<file path="src/rtl/fifo_pkg.sv">
// Shared definitions for both pointer domains of the asynchronous FIFO:
// read-port state encoding and Gray/binary pointer conversion helpers.
package fifo_pkg;

  typedef enum logic [1:0] {
    EMPTY = 2'd0,
    FETCH = 2'd1,
    VALID = 2'd2
  } rd_state_t;

  // Helpers work on a fixed-width container; callers zero-extend and truncate.
  localparam int PTR_MAX_W = 32;

  function automatic logic [PTR_MAX_W-1:0] gray2bin(input logic [PTR_MAX_W-1:0] gray);
    logic [PTR_MAX_W-1:0] bin;
    bin[PTR_MAX_W-1] = gray[PTR_MAX_W-1];
    for (int i = PTR_MAX_W - 2; i >= 0; i--) begin
      bin[i] = bin[i+1] ^ gray[i];
    end
    return bin;
  endfunction

  function automatic logic [PTR_MAX_W-1:0] bin2gray(input logic [PTR_MAX_W-1:0] bin);
    return bin ^ (bin >> 1);
  endfunction

endpackage

</file>
<file path="src/rtl/ptr_sync.sv">
// Multi-flop synchronizer for a Gray-coded pointer crossing clock domains.
// Shared by the read and write ports of the FIFO.
module ptr_sync #(
  parameter int WIDTH  = 4,
  parameter int STAGES = 2
) (
  input  logic             i_clk,
  input  logic             i_rst,
  input  logic [WIDTH-1:0] i_d,
  output logic [WIDTH-1:0] o_q
);

  logic [WIDTH-1:0] r_sync [STAGES];

  always_ff @(posedge i_clk or posedge i_rst) begin
    if (i_rst) begin
      for (int i = 0; i < STAGES; i++) begin
        r_sync[i] <= '0;
      end
    end else begin
      r_sync[0] <= i_d;
      for (int i = 1; i < STAGES; i++) begin
        r_sync[i] <= r_sync[i-1];
      end
    end
  end

  assign o_q = r_sync[STAGES-1];

endmodule

</file>
<file path="src/rtl/fifo_read_port.sv">
// Read-domain side of the asynchronous FIFO: synchronizes the write pointer,
// owns the read pointer, fetches words from memory and serves them valid/ready.
module fifo_read_port
  import fifo_pkg::*;
#(
  parameter int ADDR_WIDTH  = 3,
  parameter int DATA_WIDTH  = 8,
  parameter int SYNC_STAGES = 2
) (
  input  logic                  r_clk_in,
  input  logic                  r_reset_in,
  input  logic [ADDR_WIDTH:0]   w_ptr_gray_in,
  output logic [ADDR_WIDTH:0]   r_ptr_gray_out,
  output logic                  mem_rd_en_out,
  output logic [ADDR_WIDTH-1:0] mem_addr_out,
  input  logic [DATA_WIDTH-1:0] mem_data_in,
  output logic [DATA_WIDTH-1:0] r_data_out,
  output logic                  r_valid_out,
  input  logic                  r_ready_in,
  output logic                  r_empty_out,
  output logic [ADDR_WIDTH:0]   r_level_out
);

  localparam int PW = ADDR_WIDTH + 1;

  logic [PW-1:0]         w_wptr_gray_sync;
  logic [PW-1:0]         w_wptr_bin;
  logic [PW-1:0]         r_ptr_bin;
  logic [PW-1:0]         r_ptr_gray;
  logic [DATA_WIDTH-1:0] r_data;
  logic                  w_mem_empty;
  logic                  w_rd_issue;
  logic                  w_valid;
  rd_state_t             r_state;
  rd_state_t             w_state_nxt;

  ptr_sync #(
    .WIDTH  (PW),
    .STAGES (SYNC_STAGES)
  ) u_wptr_sync (
    .i_clk (r_clk_in),
    .i_rst (r_reset_in),
    .i_d   (w_ptr_gray_in),
    .o_q   (w_wptr_gray_sync)
  );

  // Full-width compare so a completely full memory is never mistaken for empty.
  assign w_wptr_bin  = PW'(gray2bin(PTR_MAX_W'(w_wptr_gray_sync)));
  assign w_mem_empty = (r_ptr_bin == w_wptr_bin);

  always_ff @(posedge r_clk_in or posedge r_reset_in) begin
    if (r_reset_in) begin
      r_state <= EMPTY;
    end else begin
      r_state <= w_state_nxt;
    end
  end

  always_comb begin
    w_state_nxt = r_state;
    case (r_state)
      EMPTY: if (!w_mem_empty) w_state_nxt = FETCH;
      FETCH: w_state_nxt = VALID;
      VALID: begin
        if (r_ready_in) begin
          w_state_nxt = w_mem_empty ? EMPTY : FETCH;
        end
      end
      default: w_state_nxt = EMPTY;
    endcase
  end

  always_comb begin
    w_rd_issue = 1'b0;
    w_valid    = 1'b0;
    case (r_state)
      EMPTY: w_rd_issue = !w_mem_empty;
      VALID: begin
        w_valid    = 1'b1;
        w_rd_issue = r_ready_in && !w_mem_empty;
      end
      default: begin
        w_rd_issue = 1'b0;
        w_valid    = 1'b0;
      end
    endcase
  end

  // Gray copy lags the binary pointer by one edge and is glitch-free for the write domain.
  always_ff @(posedge r_clk_in or posedge r_reset_in) begin
    if (r_reset_in) begin
      r_ptr_bin  <= '0;
      r_ptr_gray <= '0;
    end else begin
      if (w_rd_issue) begin
        r_ptr_bin <= r_ptr_bin + PW'(1);
      end
      r_ptr_gray <= PW'(bin2gray(PTR_MAX_W'(r_ptr_bin)));
    end
  end

  always_ff @(posedge r_clk_in or posedge r_reset_in) begin
    if (r_reset_in) begin
      r_data <= '0;
    end else if (r_state == FETCH) begin
      r_data <= mem_data_in;
    end
  end

  assign mem_rd_en_out  = w_rd_issue;
  assign mem_addr_out   = r_ptr_bin[ADDR_WIDTH-1:0];
  assign r_ptr_gray_out = r_ptr_gray;
  assign r_data_out     = r_data;
  assign r_valid_out    = w_valid;
  assign r_empty_out    = w_mem_empty;
  assign r_level_out    = w_wptr_bin - r_ptr_bin;

endmodule

</file>
<file path="config.mk">
export PLATFORM = ihp-sg13g2
export DESIGN_NAME = fifo_read_port
export DESIGN_NICKNAME = d
export VERILOG_FILES = /design/src/rtl/fifo_pkg.sv /design/src/rtl/ptr_sync.sv /design/src/rtl/fifo_read_port.sv
export SDC_FILE = /design/constraint.sdc
export NUM_CORES = 1
export LEC_CHECK = 0
export ABC_CLOCK_PERIOD_IN_PS = 1300
export BUFFER_PORTS_ARGS = -buffer_cell sg13g2_buf_4
export CORE_ASPECT_RATIO = 0.9
export CORE_UTILIZATION = 52
export DETAILED_ROUTE_END_ITERATION = 10
export PLACE_DENSITY = 0.81
export SLEW_MARGIN = 20
export SYNTH_ARGS = -nofsm -noshare
export SYNTH_HDL_FRONTEND = slang
export SYNTH_SLANG_ARGS = --single-unit
</file>
<file path="constraint.sdc">
create_clock -name r_clk_in -period 1.3 [get_ports r_clk_in]
set_clock_uncertainty 0.05 [all_clocks]
set_input_delay 0.13 -clock r_clk_in [delete_from_list [all_inputs] [get_ports r_clk_in]]
set_output_delay 0.13 -clock r_clk_in [all_outputs]
set_load 0.02 [all_outputs]
</file>
Word level (Yosys, flattened, before mapping)
Index checks and enable logic that the tools add are counted.

Input bits: 15. Output and inout bits: 22. Bits in registers: 26.

$add $sub $neg: 2. Bitwise logic cells: 4. Muxes and demuxes: 6. Reductions and logical operators: 4. Equal/unequal tests: 5.

Operators by type and width (count): $pmux W2 S3 (1); $add A4 B1 Y4 const B (1); $eq A4 B4 Y1 (1); $mux W2 (2); $ne A2 B2 Y1 const B (2); $sub A4 B4 Y4 (1); $xor A4 B3 Y4 (1); $xor A1 B1 Y1 (3); $eq A2 B1 Y1 const B (1); $eq A2 B2 Y1 const B (1); $logic_not A2 Y1 (1); $mux W1 (2); $pmux W1 S2 (1); $reduce_and A2 Y1 (1); $logic_and A1 B1 Y1 (1); $logic_not A1 Y1 (1).

Longest topological paths before layout
Gate-level depths: netlist of the first run.

Depth in word-level cells: 7. Gate-level depth with buffers: 7.

Hierarchy
From an unflattened synthesis of the first run, not the netlist that was laid out.

Cell total of the unflattened synthesis: 112. Area, all modules: 2200.8 um^2.

By module, submodules not included: fifo_read_port (cells an instance 99, area each 1772.6 um^2, times used 1); ptr_sync (cells an instance 13, area each 428.2 um^2, times used 1).

Worst setup path before layout of the first run
No wires, ideal clock.

Kind: register to output. From: reg u_wptr_sync.r_sync, in the netlist u_wptr_sync.o_q[1]. To: out mem_rd_en_out. Path buffers: 1. Data required time: 1120 ps. Data arrival time: 952 ps. Slack: 168 ps. Cell stages (with the launch flop): 7. Path through: dfrbpq_1 xor2_1 and2_1 a22oi_1 buf_4 nor2_1 nor2b_1.

Word-level cells in the longest chain between the ends: 6.

Ends and longest elaborated chain: start, declared (RTL line ptr_sync.sv:13) `logic [WIDTH-1:0] r_sync [STAGES];`; start signal, assigned by index (RTL line ptr_sync.sv:23) `r_sync[i] <= r_sync[i-1];`; $xor A1 B1 Y1 * (RTL line fifo_pkg.sv:18) `bin[i] = bin[i+1] ^ gray[i];`; $xor A1 B1 Y1 (RTL line fifo_pkg.sv:18); $eq A4 B4 Y1 * (RTL line fifo_read_port.sv:49) `assign w_mem_empty = (r_ptr_bin == w_wptr_bin);`; named net r_empty_out (RTL line fifo_read_port.sv:20) `output logic r_empty_out,`; $logic_not A1 Y1 * (RTL line fifo_read_port.sv:77, fifo_read_port.sv:80); $logic_and A1 B1 Y1 (RTL line fifo_read_port.sv:80) `w_rd_issue = r_ready_in && !w_mem_empty;`; $pmux W1 S2 * (RTL line fifo_read_port.sv:76) `case (r_state)`; end, declared (RTL line fifo_read_port.sv:14) `output logic mem_rd_en_out,`.

The timed path passes the listed nets; every way through them passes the cells marked *.

Final worst setup path of the first run
From: reg u_wptr_sync.r_sync, in the netlist u_wptr_sync.o_q[0]. To: out r_level_out[3].

Word-level cells in the longest chain between the ends: 2.

Ends and longest elaborated chain: $xor A1 B1 Y1 (RTL line fifo_pkg.sv:18); $sub A4 B4 Y4 (RTL line fifo_read_port.sv:116) `assign r_level_out = w_wptr_bin - r_ptr_bin;`; end, declared (RTL line fifo_read_port.sv:21) `output logic [ADDR_WIDTH:0] r_level_out`.

No other way between the ends.

==> summary.md, run 1 <==
| Metric | Value |
|---|---|
| Row count | `16` |
| DP Wirelength | `3.01 mm` |
| Reg2reg end | `r_ptr_bin[0]` |
| Dpl cell area | `2720 um^2` |
| Cells after synthesis | `about 110` |
| Sw Ratio | `28.9%` |
| Clock Latency Late Sink | `0.20 ns` |
| Die area | `between 10000 and 15000 um^2` |
| Finished Cell Area | `slightly below 3000 um^2` |
| Longest Clk Path Bufs | `2` |
| Clock slew seen by the registers of the worst setup and hold paths | `around 0.070 ns` |
| Combinational fraction of design power | `45.1%` |
| RSZ-0062 raised after global routing | `yes` |
| Core footprint | `roughly 4200 um^2` |
| Hold Crit Class | `in2reg` |
| H-tree Lvls | `2` |
| Detailed-route vias per instance | `5.44` |
| Max-fanout violation count | `0` |
| Initial antenna violation count | `0` |
| Ant. Diodes | `0` |
| Post-Syn Area | `2230 um^2` |
| All-Layer GR Usage | `5.60%` |
| Crit path time final | `between 1 and 1.5 ns` |
| Yosys Warn Count | `1` |
| Worst path slowest cell | `dfrbpq_2` |
| Cell Pwr Density | `1150 nW/um^2` |
| Global route total overflow | `0` |
| Internal power | `2.42 mW` |
| TAP cells | `0` |
| Setup Viol. Count Final | `2` |
| Mean routed wirelength per cell | `approximately 24 um` |
| CTS Sinks | `26` |
| CP most frequent cell | `mux2_1` |
| Yosys cell types | `26` |
| Worst Tran Pin Value | `0.223 ns` |
| Worst setup margin | `-0.0278 ns` |
| CP Max Fanout | `5` |
| Highest Clock Rate | `753 MHz` |
| Vias in the first global route | `927` |
| Worst-path cell chain | `nand2b_1 -> a22oi_1 -> mux2_1 -> mux2_1 -> xnor2_1 -> buf_4` |
| FF-to-FF setup slack | `between 0.1 and 0.15 ns` |
| Syn avg cell area | `20.9 um^2` |
| Pre-CTS WS | `0.0974 ns` |
| Total Wirelength | `~3.9 mm` |
| P_leak | `97.9 nW` |
| Critical Path AT | `1.15 ns` |
| Start point of the worst hold path | `mem_data_in[0]` |
| Switching power | `0.986 mW` |
| Vias | `between 800 and 900` |
| DRC | `0` |
| Syn nets | `roughly 120` |
| Max stage delay on crit path | `0.22 ns` |
| Final worst path period share | `102%` |
| Clk pwr share | `under 10%` |
| Max-Cap Viols | `0` |
| Wire length of the first global-routing pass | `6.07 mm` |
| Max rail drop VDD | `between 8000 and 9000 uV` |
| Final Hold Viols | `0` |
| Nets | `180` |
| Slew Viols, Final | `0` |
| Area grow syn2layout | `33.2%` |
| Share of layout cells above drive strength 1 | `a little over a third` |
| Antenna Violating Nets Remaining | `0` |
| PortBufs | `36` |
| Relative slew slack | `91.1%` |
| Die H | `97.2 um` |
| FF+latch count, synth | `26` |
| WP data required | `1.12 ns` |
| Hold EP | `r_data_out[0]` |
| DR iter-0 viols | `60` |
| Reg power frac | `48.0%` |
| Highest-count cells in the layout ignoring fill and taps | `buf_4, dfrbpq_1, buf_1` |
| GPL Wtd Cong | `0.541` |
| Status | `finished, violations left` |
| R2R depth | `6` |
| Initial Util | `between 50% and 60%` |
| Setup crit start kind | `flop` |
| Pin count of the biggest net entering global routing | `9` |
| Crit. End Element | `output pin` |
| Commonest non-fill, non-tap cell in the layout | `buf_4` |
| Most used DFF post-synth | `dfrbpq_1` |
| Ports | `37` |
| Sequential share of the synthesized area | `57.1%` |
| Failing checks | `setup timing` |
| CTS root buffer | `buf_2` |
| Die width | `104 um` |
| Type of the worst setup path | `reg2out` |
| Num CTS Buffers | `5` |
| R2R Path Start | `r_ptr_bin[1]` |
| DR pass1 iterations | `4` |
| Worst Hold Path Cells | `2` |
| CTS tree | `done` |
-- cells in the mapped netlist (2+ instances only) --
library cell	count	area share [%]
nand3_1	4	1.6
nor2_1	4	1.3
a21o_1	2	1.1
nand2b_1	4	1.6
dfrbpq_1	26	57
a22oi_1	3	1.5
and3_1	2	1.1
inv_1	4	0.98
mux2_1	11	8.9
buf_4	2	1.3
xor2_1	6	3.9
buf_1	3	0.98
nand2_1	3	0.98
buf_8	2	2.1
nor2b_1	4	1.6
o21ai_1	9	3.7
xnor2_1	9	5.9
-- cell type report --
cell class                 count  area, um^2
clock buffer                   5        45.4
clock inverter                 2        10.9
fill                         191        1180
inverter                       5        29.0
multi-input combinational     68         833
sequential                    26        1290
timing repair buffer          59         767
-- flip-flops by register name (all words and copies together) (netlist names) --
signal and count:
r_data_out 8, r_ptr_bin 4, r_ptr_gray_out 4, u_wptr_sync.o_q 4, u_wptr_sync.r_sync 4, r_state 2
-- layer usage --
metal	track usage [%]	wire (um)	vias up
Metal1	-	-	490
Metal2	15.3	2130	394
Metal3	8.14	1680	14
Metal4	0	79	0
Metal5	0	0	-
-- how the worst max path moves through the flow --
stage                            start  slack [ns]        endpoint
finish              u_wptr_sync.o_q[0]       -0.03  r_level_out[3]
global route              r_ptr_bin[0]       -0.14   mem_rd_en_out
floorplan           u_wptr_sync.o_q[1]        0.17   mem_rd_en_out
global placement          r_ptr_bin[0]        0.15  r_level_out[3]
detailed placement        r_ptr_bin[0]         0.1  r_level_out[3]
CTS                       r_ptr_bin[0]       -0.05  r_level_out[3]
-- cell families after synthesis --
family | count (synthesis) | share of synthesized area, %
flops | 26 | 57.1
simple gates | 26 | 10.8
compound gates | 16 | 7.31
xor+xnor | 15 | 9.76
buf+inv | 13 | 6.10
mux | 11 | 8.94
-- power by group through the flow --
stage	Clock, mW	Sequential, mW	Combinational (mW)
after global placement	0	1.63	1.39
final	0.234	1.64	1.54
after global routing	0.270	1.66	1.66
after CTS	0.244	1.63	1.48
after detailed placement	0	1.64	1.42
after floorplan	0	1.68	0.849
-- critical path: cells and delay by family (launching register included) --
kind | cells | cell delay, ns
AOI/OAI and AO/OA | 1 | 0.12
muxes | 2 | 0.31
buffers and inverters | 1 | 0.12
DFF | 1 | 0.22
xor gates and xnor gates | 1 | 0.08
and+or+nand+nor | 1 | 0.10
-- through the flow --
step	setup TNS, ns	hold WS (ns)	utilization (%)	total power, mW	std cells
6_report	-0.0450	0.0638	71.6	3.41	165
5_1_grt	-0.490	0.0438	71.6	3.59	165
4_1_cts	-0.0654	0.0526	69.9	3.35	161
3_5_place_dp	0	0.135	65.5	3.07	145
3_3_place_gp	0	0.134	65.5	3.02	145
2_1_floorplan	0	0.112	-	2.53	107
-- what timing repair did --
item                                    4_1_cts  5_1_grt
hold endpoints to repair                      4        0
setup buffers                                 5        4
resized for setup                            10        8
hold buffers                                  4        0
endpoints found under the setup margin        6        6
pin swaps                                     3        6
Note: power is estimated with default switching activity, not from simulation.
==> run 2, diff against run 1 <==
--- a/config.mk
+++ b/config.mk
@@ -9,6 +9,6 @@
 export BUFFER_PORTS_ARGS = -buffer_cell sg13g2_buf_4
-export CORE_ASPECT_RATIO = 0.9
-export CORE_UTILIZATION = 52
+export CORE_UTILIZATION = 53
+export CTS_BUF_LIST = sg13g2_buf_8
 export DETAILED_ROUTE_END_ITERATION = 10
-export PLACE_DENSITY = 0.81
+export PLACE_DENSITY = 0.82
 export SLEW_MARGIN = 20
--- a/constraint.sdc
+++ b/constraint.sdc
@@ -4,2 +4,2 @@
 set_output_delay 0.13 -clock r_clk_in [all_outputs]
-set_load 0.02 [all_outputs]
+set_load 0.01 [all_outputs]
==> run 2 against run 1 <==
Against the previous run: the run now ends clean; hold slack got worse by 0.042 ns; via count decreased by 3.6%; die area decreased by 1.3%; routed wire length decreased by 1.7%; combinational power decreased by 16%; design area decreased by 2.7%; sequential power about the same; sequential share of layout area increased by 1.2 points; register-to-register slack about the same; critical endpoint unchanged; worst setup slack improved by 0.069 ns; global-route usage increased by 0.24 points.
==> summary.md, run 2 (synthesized netlist as in run 1, its figures left out) <==
| Metric | Value |
|---|---|
| Highest-count cells in the layout ignoring fill and taps | `buf_4, dfrbpq_1, buf_1 (unchanged)` |
| Wire length on Metal4 | `80 um (was 79 um)` |
| Row count | `16 (unchanged)` |
| Vias | `866 (was 898)` |
| FF-to-FF setup slack | `0.14 ns (was 0.13 ns)` |
| CTS tree | `done (unchanged)` |
| Final worst path period share | `96.8% (was 102%)` |
| Core footprint | `3890 um^2 (was 4150 um^2)` |
| Mean routed wirelength per cell | `24.6 um (was 23.5 um)` |
| Setup crit start kind | `flop (unchanged)` |
| Area grow syn2layout | `29.5% (was 33.2%)` |
| Detailed-route vias per instance | `5.59 (was 5.44)` |
| Buf+Inv Stages, Crit Path | `1 (unchanged)` |
| Critical Path AT | `1.08 ns (was 1.15 ns)` |
| Pin count of the biggest net entering global routing | `9 (unchanged)` |
| CTS Sinks | `26 (unchanged)` |
| CP most frequent cell | `mux2_1 (unchanged)` |
| Crit path time final | `1.26 ns (was 1.33 ns)` |
| Wire length of the first global-routing pass | `5.97 mm (was 6.07 mm)` |
| Vias in the first global route | `892 (was 927)` |
| Metal2 wire length | `2.15 mm (was 2.13 mm)` |
| Setup Viol. Count Final | `0 (was 2)` |
| Die width | `99.9 um (was 104 um)` |
| H-tree Lvls | `2 (unchanged)` |
| Clock Latency Late Sink | `0.14 ns (was 0.20 ns)` |
| Ports | `37 (unchanged)` |
| Final Hold Viols | `0 (unchanged)` |
| Hold Crit Class | `in2reg (unchanged)` |
| Hold Slack | `0.0215 ns (was 0.0638 ns)` |
| Pre-CTS WS | `0.113 ns (was 0.0974 ns)` |
| Slew Viols, Final | `0 (unchanged)` |
| Type of the worst setup path | `reg2out (unchanged)` |
| TAP cells | `0 (unchanged)` |
| CTS root buffer | `buf_8 (was buf_2)` |
| P_leak | `85.0 nW (was 97.9 nW)` |
| Die area | `9980 um^2 (was 10100 um^2)` |
| DR pass1 iterations | `6 (was 4)` |
| Hold EP | `u_wptr_sync.r_sync[5] (was r_data_out[0])` |
| Max-fanout violation count | `0 (unchanged)` |
| Hold_buf cts | `0 (was 4)` |
| Status | `finished, final reports clean (was finished, violations left)` |
| WP data required | `1.12 ns (about the same)` |
| GPL Wtd Cong | `0.520 (was 0.541)` |
| CP Max Fanout | `8 (was 5)` |
| Relative slew slack | `91.1% (about the same)` |
| Wire length on Metal3 | `1.58 mm (was 1.68 mm)` |
| Initial Util | `57.4% (was 53.8%)` |
| Die H | `99.9 um (was 97.2 um)` |
| Share of layout cells above drive strength 1 | `34.2% (was 35.8%)` |
| Ant. Diodes | `0 (unchanged)` |
| RSZ-0062 raised after global routing | `yes (unchanged)` |
| Cell Pwr Density | `1180 nW/um^2 (was 1150 nW/um^2)` |
| Num CTS Buffers | `5 (unchanged)` |
| Nets | `170 (was 180)` |
| Highest Clock Rate | `795 MHz (was 753 MHz)` |
| Initial antenna violation count | `0 (unchanged)` |
| Max-Cap Viols | `0 (unchanged)` |
| DP Wirelength | `3.05 mm (was 3.01 mm)` |
| Total Wirelength | `3.82 mm (was 3.88 mm)` |
| CP top delay family | `multiplexers (unchanged)` |
| Worst Hold Path Cells | `1 (was 2)` |
| PortBufs | `36 (unchanged)` |
| DR iter-0 viols | `61 (was 60)` |
| DRC | `0 (unchanged)` |
| Worst setup margin | `0.0414 ns (was -0.0278 ns)` |
| All-Layer GR Usage | `5.84% (was 5.60%)` |
| Worst Tran Pin Value | `0.222 ns (was 0.223 ns)` |
| Crit path launch | `r_ptr_bin[0] (was u_wptr_sync.o_q[0])` |
| Antenna Violating Nets Remaining | `0 (unchanged)` |
| R2R Path Start | `r_ptr_bin[1] (unchanged)` |
| Reg2reg end | `r_ptr_bin[0] (unchanged)` |
| Start point of the worst hold path | `w_ptr_gray_in[1] (was mem_data_in[0])` |
| Max stage delay on crit path | `0.21 ns (was 0.22 ns)` |
| Commonest non-fill, non-tap cell in the layout | `buf_4 (unchanged)` |
| Max rail drop VDD | `6770 uV (was 8700 uV)` |
| Worst-path cell chain | `nor2b_2 -> o21ai_1 -> mux2_1 -> mux2_1 -> xnor2_1 -> buf_4 (was nand2b_1 -> a22oi_1 -> mux2_1 -> mux2_1 -> xnor2_1 -> buf_4)` |
| Longest Clk Path Bufs | `2 (unchanged)` |
| Largest register FFs | `8 (unchanged)` |
| Crit. End Element | `output pin (unchanged)` |
| R2R depth | `6 (unchanged)` |
| Clock slew seen by the registers of the worst setup and hold paths | `0.03 ns (was 0.07 ns)` |
| Worst path slowest cell | `dfrbpq_2 (unchanged)` |
| Global route total overflow | `0 (unchanged)` |
==> run 2: cell count changes in the layout (fill, tap and decap cells not counted) <==
| cell | delta |
|---|---|
| buf_1 | -2 |
| dlygate4sd3_1 | -4 |
| buf_8 | +2 |
| buf_2 | -8 |
| nor2b_2 | -1 |
| nor2b_1 | +1 |
| dfrbpq_1 | +1 |
| buf_4 | +2 |
| dfrbpq_2 | -1 |
==> run 2: how the worst max path moves through the flow <==
stage	endpoint	slack, ns	cells after the start
after floorplan	r_level_out[3]	0.26	6
after global placement	r_level_out[3]	0.17	6
after detailed placement	r_ptr_bin[0]	0.11	6
after CTS	r_level_out[0]	0.003	5
after global routing	r_level_out[3]	-0.04	6
final	r_level_out[3]	0.04	6
==> run 2: power by group <==
group,internal (mW),switching [mW]
combinational,0.762,0.533
sequential,1.50,0.144
clock,0.288,0.187
==> run 2: final cells by class <==
cell class                      count  area, um^2
Multi-Input combinational cell     68         829
Fill cell                         181        1000
Sequential cell                    26        1280
Clock buffer                        5         118
Inverter                            5        29.0
Clock inverter                      2        10.9
Timing Repair Buffer               49         619
==> run 2: what timing repair did <==
| item | 4_1_cts | 5_1_grt |
|---|---|---|
| setup buffers | 0 | 4 |
| resized for setup | 2 | 7 |
| pin swaps | 0 | 3 |
| setup endpoints to repair | 1 | 5 |
==> run 2: stage by stage <==
step                utilization, %  power, mW  instance area (um^2)  setup TNS (ns)  cells
floorplan                        -       2.39                  2230               0    107
global placement              69.7       2.89                  2710               0    144
detailed placement            69.7       2.93                  2710               0    144
CTS                           73.2       3.42                  2850               0    151
global route                  74.3       3.60                  2890         -0.0426    155
finish                        74.3       3.41                  2890               0    155
==> run 2: routing by layer <==
layer	vias to the layer above	GRT usage [%]	part of all wire [%]
Metal5	-	0	0
Metal2	376	16.2	56
Metal1	472	-	-
Metal4	0	0	2.1
Metal3	18	8.21	41
==> run 2: worst reg2reg max path: cells and delay by family (launching register included) <==
family,cells,stage delay (ns)
buffers and inverters,1,0.16
xor gates and xnor gates,1,0.12
AOI/OAI and AO/OA,3,0.37
DFF,1,0.22
and+or+nand+nor,1,0.09
